`src/rtl/reg_status_table_mp_if.sv`:
```
// Issue/commit/checkpoint bus of the register status table.
// The scheduler side drives sources, writes, commits and checkpoint control; the table returns operand tags.
interface reg_status_table_mp_if #(
    parameter int NUM_REGS = 32,
    parameter int ROB_W    = 4,
    parameter int ISSUE_W  = 2,
    parameter int COMMIT_W = 2,
    parameter int NUM_CKPT = 4
) ();
    localparam int RW = $clog2(NUM_REGS);
    localparam int CW = (NUM_CKPT > 1) ? $clog2(NUM_CKPT) : 1;

    logic                      flush;
    logic [ISSUE_W*RW-1:0]     rs1;
    logic [ISSUE_W*RW-1:0]     rs2;
    logic [ISSUE_W-1:0]        issue_writes;
    logic [ISSUE_W*RW-1:0]     issue_dest;
    logic [ISSUE_W*ROB_W-1:0]  issue_ROB;
    logic [COMMIT_W-1:0]       commit_valid;
    logic [COMMIT_W-1:0]       RegWrite;
    logic [COMMIT_W*RW-1:0]    commit_dest;
    logic [COMMIT_W*ROB_W-1:0] commit_ROB;
    logic                      ckpt_save;
    logic                      ckpt_restore;
    logic [CW-1:0]             ckpt_sel;
    logic [ISSUE_W*ROB_W-1:0]  Q_j;
    logic [ISSUE_W*ROB_W-1:0]  Q_k;
    logic [ISSUE_W-1:0]        busy_j;
    logic [ISSUE_W-1:0]        busy_k;

    modport master (
        output flush, rs1, rs2, issue_writes, issue_dest, issue_ROB,
               commit_valid, RegWrite, commit_dest, commit_ROB,
               ckpt_save, ckpt_restore, ckpt_sel,
        input  Q_j, Q_k, busy_j, busy_k
    );

    modport slave (
        input  flush, rs1, rs2, issue_writes, issue_dest, issue_ROB,
               commit_valid, RegWrite, commit_dest, commit_ROB,
               ckpt_save, ckpt_restore, ckpt_sel,
        output Q_j, Q_k, busy_j, busy_k
    );
endinterface

```
`src/rtl/reg_status_table_mp.sv`:
```
// Multi-issue/multi-commit register status table with branch checkpoints.
// Each architectural register records whether a write is in flight and the ROB tag that will produce it.
module reg_status_table_mp #(
    parameter int NUM_REGS = 32,
    parameter int ROB_W    = 4,
    parameter int ISSUE_W  = 2,
    parameter int COMMIT_W = 2,
    parameter int NUM_CKPT = 4
) (
    input  logic                   clk,
    input  logic                   reset,
    reg_status_table_mp_if.slave   bus
);
    localparam int RW = $clog2(NUM_REGS);
    localparam int CW = (NUM_CKPT > 1) ? $clog2(NUM_CKPT) : 1;

    typedef struct packed {
        logic             busy;
        logic [ROB_W-1:0] rob;
    } entry_t;

    entry_t tbl     [NUM_REGS];
    entry_t tbl_nx  [NUM_REGS];
    entry_t ckpt    [NUM_CKPT][NUM_REGS];
    entry_t ckpt_nx [NUM_CKPT][NUM_REGS];

    logic sel_ok, do_restore, do_save;

    // A commit clears an entry only while it still holds the committing tag.
    function automatic entry_t apply_clears(
        input entry_t                    e,
        input logic [RW-1:0]             r,
        input logic [COMMIT_W-1:0]       en,
        input logic [COMMIT_W*RW-1:0]    dest,
        input logic [COMMIT_W*ROB_W-1:0] tag
    );
        entry_t res;
        res = e;
        for (int c = 0; c < COMMIT_W; c++) begin
            if (en[c] && dest[c*RW +: RW] == r && e.busy && e.rob == tag[c*ROB_W +: ROB_W])
                res = '0;
        end
        return res;
    endfunction

    always_comb begin
        // NOTE: every comb output gets a default first so no path leaves it unassigned (no latch).
        for (int r = 0; r < NUM_REGS; r++) begin
            tbl_nx[r] = '0;
            for (int s = 0; s < NUM_CKPT; s++) ckpt_nx[s][r] = '0;
        end
        sel_ok     = {1'b0, bus.ckpt_sel} < (CW+1)'(NUM_CKPT);
        do_restore = bus.ckpt_restore && sel_ok;
        do_save    = bus.ckpt_save && !bus.ckpt_restore && sel_ok;

        // Register 0 is skipped so it stays {0,0} forever.
        for (int r = 1; r < NUM_REGS; r++) begin
            entry_t t;
            for (int s = 0; s < NUM_CKPT; s++)
                ckpt_nx[s][r] = apply_clears(ckpt[s][r], RW'(r), bus.commit_valid & bus.RegWrite,
                                             bus.commit_dest, bus.commit_ROB);
            t = apply_clears(tbl[r], RW'(r), bus.commit_valid & bus.RegWrite,
                             bus.commit_dest, bus.commit_ROB);
            for (int k = 0; k < ISSUE_W; k++) begin
                if (bus.issue_writes[k] && bus.issue_dest[k*RW +: RW] == RW'(r)) begin
                    t.busy = 1'b1;
                    t.rob  = bus.issue_ROB[k*ROB_W +: ROB_W];
                end
            end
            tbl_nx[r] = do_restore ? ckpt_nx[bus.ckpt_sel][r] : t;
            if (do_save) ckpt_nx[bus.ckpt_sel][r] = t;
        end
    end

    // NOTE: the table and checkpoints are architectural state, so every entry is reset, not just a valid bit.
    always_ff @(posedge clk) begin
        if (reset || bus.flush) begin
            for (int r = 0; r < NUM_REGS; r++) begin
                tbl[r] <= '0;
                for (int s = 0; s < NUM_CKPT; s++) ckpt[s][r] <= '0;
            end
        end else begin
            for (int r = 0; r < NUM_REGS; r++) begin
                tbl[r] <= tbl_nx[r];
                for (int s = 0; s < NUM_CKPT; s++) ckpt[s][r] <= ckpt_nx[s][r];
            end
        end
    end

    // Operand lookup: the youngest older slot writing the source this cycle overrides the table.
    always_comb begin
        logic [RW-1:0] src;
        entry_t        e;
        src        = '0;
        e          = '0;
        bus.busy_j = '0;
        bus.busy_k = '0;
        bus.Q_j    = '0;
        bus.Q_k    = '0;
        for (int i = 0; i < ISSUE_W; i++) begin
            for (int op = 0; op < 2; op++) begin
                src = (op == 0) ? bus.rs1[i*RW +: RW] : bus.rs2[i*RW +: RW];
                e   = tbl[src];
                for (int k = 0; k < i; k++) begin
                    if (bus.issue_writes[k] && bus.issue_dest[k*RW +: RW] == src) begin
                        e.busy = 1'b1;
                        e.rob  = bus.issue_ROB[k*ROB_W +: ROB_W];
                    end
                end
                if (src == '0 || !e.busy) e = '0;
                if (op == 0) begin
                    bus.busy_j[i]              = e.busy;
                    bus.Q_j[i*ROB_W +: ROB_W]  = e.rob;
                end else begin
                    bus.busy_k[i]              = e.busy;
                    bus.Q_k[i*ROB_W +: ROB_W]  = e.rob;
                end
            end
        end
    end
endmodule

```
`src/flat_wrapper.sv`:
```
// flat-port wrapper written by rule: the top's interface ports become plain ports
module reg_status_table_mp_flat 
#(
    parameter int NUM_REGS = 32,
    parameter int ROB_W    = 4,
    parameter int ISSUE_W  = 2,
    parameter int COMMIT_W = 2,
    parameter int NUM_CKPT = 4
)
  (clk, reset, bus_flush, bus_rs1, bus_rs2, bus_issue_writes, bus_issue_dest, bus_issue_ROB, bus_commit_valid, bus_RegWrite, bus_commit_dest, bus_commit_ROB, bus_ckpt_save, bus_ckpt_restore, bus_ckpt_sel, bus_Q_j, bus_Q_k, bus_busy_j, bus_busy_k);
  reg_status_table_mp_if #(.NUM_REGS(NUM_REGS), .ROB_W(ROB_W), .ISSUE_W(ISSUE_W), .COMMIT_W(COMMIT_W), .NUM_CKPT(NUM_CKPT)) bus_i ();
  input  logic clk;
  input  logic reset;
  input wire logic [$bits(bus_i.flush)-1:0] bus_flush;
  input wire logic [$bits(bus_i.rs1)-1:0] bus_rs1;
  input wire logic [$bits(bus_i.rs2)-1:0] bus_rs2;
  input wire logic [$bits(bus_i.issue_writes)-1:0] bus_issue_writes;
  input wire logic [$bits(bus_i.issue_dest)-1:0] bus_issue_dest;
  input wire logic [$bits(bus_i.issue_ROB)-1:0] bus_issue_ROB;
  input wire logic [$bits(bus_i.commit_valid)-1:0] bus_commit_valid;
  input wire logic [$bits(bus_i.RegWrite)-1:0] bus_RegWrite;
  input wire logic [$bits(bus_i.commit_dest)-1:0] bus_commit_dest;
  input wire logic [$bits(bus_i.commit_ROB)-1:0] bus_commit_ROB;
  input wire logic [$bits(bus_i.ckpt_save)-1:0] bus_ckpt_save;
  input wire logic [$bits(bus_i.ckpt_restore)-1:0] bus_ckpt_restore;
  input wire logic [$bits(bus_i.ckpt_sel)-1:0] bus_ckpt_sel;
  output wire logic [$bits(bus_i.Q_j)-1:0] bus_Q_j;
  output wire logic [$bits(bus_i.Q_k)-1:0] bus_Q_k;
  output wire logic [$bits(bus_i.busy_j)-1:0] bus_busy_j;
  output wire logic [$bits(bus_i.busy_k)-1:0] bus_busy_k;
  assign bus_i.flush = bus_flush;
  assign bus_i.rs1 = bus_rs1;
  assign bus_i.rs2 = bus_rs2;
  assign bus_i.issue_writes = bus_issue_writes;
  assign bus_i.issue_dest = bus_issue_dest;
  assign bus_i.issue_ROB = bus_issue_ROB;
  assign bus_i.commit_valid = bus_commit_valid;
  assign bus_i.RegWrite = bus_RegWrite;
  assign bus_i.commit_dest = bus_commit_dest;
  assign bus_i.commit_ROB = bus_commit_ROB;
  assign bus_i.ckpt_save = bus_ckpt_save;
  assign bus_i.ckpt_restore = bus_ckpt_restore;
  assign bus_i.ckpt_sel = bus_ckpt_sel;
  assign bus_Q_j = bus_i.Q_j;
  assign bus_Q_k = bus_i.Q_k;
  assign bus_busy_j = bus_i.busy_j;
  assign bus_busy_k = bus_i.busy_k;
  reg_status_table_mp #(.NUM_REGS(NUM_REGS), .ROB_W(ROB_W), .ISSUE_W(ISSUE_W), .COMMIT_W(COMMIT_W), .NUM_CKPT(NUM_CKPT)) u_core (.clk(clk), .reset(reset), .bus(bus_i));
endmodule
```
`config.mk`:
```
export PLATFORM = ihp-sg13g2
export DESIGN_NAME = reg_status_table_mp_flat
export DESIGN_NICKNAME = d
export VERILOG_FILES = /design/src/rtl/reg_status_table_mp_if.sv /design/src/rtl/reg_status_table_mp.sv /design/src/flat_wrapper.sv
export SDC_FILE = /design/constraint.sdc
export NUM_CORES = 2
export LEC_CHECK = 0
export ABC_AREA = 1
export BUFFER_PORTS_ARGS = -buffer_cell sg13g2_buf_2
export CAP_MARGIN = 25
export CELL_PAD_IN_SITES_DETAIL_PLACEMENT = 1
export CELL_PAD_IN_SITES_GLOBAL_PLACEMENT = 2
export CORE_ASPECT_RATIO = 0.6
export CORE_MARGIN = 22
export CORE_UTILIZATION = 38
export CTS_BUF_LIST = sg13g2_buf_8
export DETAILED_ROUTE_END_ITERATION = 6
export PLACE_DENSITY = 0.92
export SETUP_SLACK_MARGIN = 0.02
export SYNTH_ARGS = -nofsm -noshare
export SYNTH_HDL_FRONTEND = slang
export SYNTH_SLANG_ARGS = --single-unit
```
`constraint.sdc`:
```
create_clock -name clk -period 1.85 [get_ports clk]
set_input_delay 0.4625 -clock clk [delete_from_list [all_inputs] [get_ports clk]]
set_output_delay 0.4625 -clock clk [all_outputs]
set_load 0.01 [all_outputs]
```
==> metrics <==
WHS 0.350 ns; Final Cycle Share 130%; unrepaired setup endpoints after global routing true; core area 344000 um2; final hold viol count 0; CTS hold repair buffers 0; unique cell type count in the Yosys netlist 35; outcome complete, but fails checks; Placed Instances 13235; CP required 1.39 ns; Slew @ Worst Pin 0.588 ns; endpoints failing setup 23; DIE WIDTH 803 um; Worst setup EP type primary output; n_taps 0; GP Congestion 0.702; CP max-delay cell nand3_1; area grow syn2layout 23.5%; critical path class in2out; Hold Crit Class reg2reg; CP max FO 7; most frequent cells in the layout buf_1 (1874), nand2_1 (1614), a21oi_1 (1090); Clock H-tree levels 4; die area 401000 um2; Peak Freq 415 MHz; Root Driver buf_8; Bufs and invs on worst path 5; non-filler instance count after layout 13378; PortBufs 88; vias in the first global route 85412; Initial Util 38.2%; synth warn 1; routed via count 85967; largest net degree at the start of global routing 9; crit path DAT 1.95 ns; Max VDD drop 13.6 mV; Clock Pin Slew Worst Setup and Hold Paths 0.04 ns; first-pass GRT wire length 738000 um; CTS buffer count 123; Starting DRT DRC Count 7398; total gr overflow 0; commonest non-fill, non-tap cell in the layout buf_1; die height 499 um; DR vias/cell 6.43; failing checks negative setup slack; Core Util, Final 47.1%; Clock Path Buffers 4; Max-cap violations 0; synthesized area 131000 um2; crit path launch type primary input; Worst slew margin 76.6%; clock skew 0.0300 ns; Avg WL per Cell 39.5 um; Pwr Density 252 nW/um2; row count 120; Setup TNS -9.63 ns; final-stage net count 13441; detailed-router iteration count before antenna repair 5; Post-DP Area 158000 um2; CP cell instances buf_2, inv_2, nor2_1, buf_8, buf_2, a21oi_1, nand3_1, nand3_1, o21ai_1, nand2_2, nand3_1, nand2_2, nor2b_1, buf_2; max-fanout violation count 0; Mapped Avg Cell Area 12.5 um2; setup slack after layout -0.559 ns; Lkg Pwr 10700 nW; sequential fraction of the synthesis area 28.9%; flops & latches, synth 775; drt drc 0; Final Max Tran Viols 0; Design Power 40.9 mW; post-detail-place hpwl 444000 um; Final Cell Area 162000 um2; CP delay by family, top simple AND/OR/NAND/NOR gates; antenna-violating nets left 0; antenna violations before repair 3; setup slack at placement -0.719 ns; CP peak stage delay 0.22 ns; routed wire length 529000 um; gr usage total 16.3%; share of post-route cells with drive strength above 1 14.6%; Clk Latency, worst-skew pair 0.47 ns; min Tclk post-route 2.41 ns; I/O pin cnt 89; TritonCTS clock tree built; cells after synthesis 10541; clock sinks 775
-- registers in the layout, indices dropped and copies added, names as in the netlist --
name and cells:
u_core.ckpt 620, u_core.tbl 155
-- Yosys cell counts, drive strengths merged --
master,instances,area (um2)
nand2,1813,13800
dfrbpq,775,38000
tiehi,1,7.26
and2,69,626
xor2,446,6470
and3,42,533
nand2b,136,1230
nand3b,27,343
a221oi,11,160
nand3,872,7910
nor3,394,3840
nor2b,250,2290
nor2,1039,7790
o21ai,715,6490
or2,7,63.5
inv,479,2820
buf,1205,13200
a21oi,1111,10100
nor4,30,512
xnor2,727,10600
a22oi,50,542
a21o,216,2740
nand4,126,1370
-- layout make-up --
| cell class | instances | area, um2 |
|---|---|---|
| Timing Repair Buffer | 3137 | 35000 |
| Tie cell | 775 | 5620 |
| Clock inverter | 3 | 25.4 |
| Fill cell | 26100 | 182000 |
| Multi-Input combinational cell | 8081 | 77700 |
| Sequential cell | 775 | 38100 |
| Antenna cell | 3 | 16.3 |
| Clock buffer | 125 | 2950 |
| Inverter | 479 | 2980 |
-- where the power goes --
group	internal [mW]	total, mW	switching [mW]
logic	2.87	7.38	4.51
registers	23.0	23.3	0.267
clock network	5.01	10.2	5.22
total	30.9	40.9	9.99
-- logic make-up after synthesis --
group,synth area share [%]
AND/OR/NAND/NOR,30.7
AO/OA/AOI/OAI,15.2
buffers and inverters,12.2
XOR/XNOR,13.0
flip-flops,28.9
other,0.00552
-- worst paths after layout --
check                           start                  end  slack, ns  depth (start not counted)
hold reg to reg   u_core.ckpt[0][209]  u_core.ckpt[0][209]       0.35                          2
hold / removal    u_core.ckpt[0][209]  u_core.ckpt[0][209]       0.35                          2
setup / recovery           bus_rs2[5]           bus_Q_k[5]      -0.56                         14
setup reg to reg     u_core.tbl[4][3]     u_core.tbl[4][0]       0.06                         13
-- worst register-to-register path: stages, from the launching register on --
cell and delay [ns]:
dfrbpq_2 0.27, buf_8 0.14, xnor2_1 0.10, nand2_1 0.11
nor2_1 0.21, nand2_1 0.11, nand2_1 0.09, nand2_2 0.07
buf_1 0.09, a21oi_1 0.10, o21ai_1 0.12, buf_4 0.14
nor2_1 0.08, nor2_1 0.05
-- per-layer routing --
metal | wire [um] | vias to the layer above | GRT usage (%)
Metal5 | 10800 | - | 0.909
Metal4 | 40600 | 502 | 1.86
Metal3 | 260000 | 4855 | 29.7
Metal2 | 218000 | 40806 | 32.9
Metal1 | - | 39804 | -
-- timing repair --
action,CTS,global route
hold endpoints to repair,0,0
pin swaps,31,30
resized for setup,178,56
setup buffers,8,11
endpoints found under the setup margin,62,44
(Power assumes the default switching activity.)
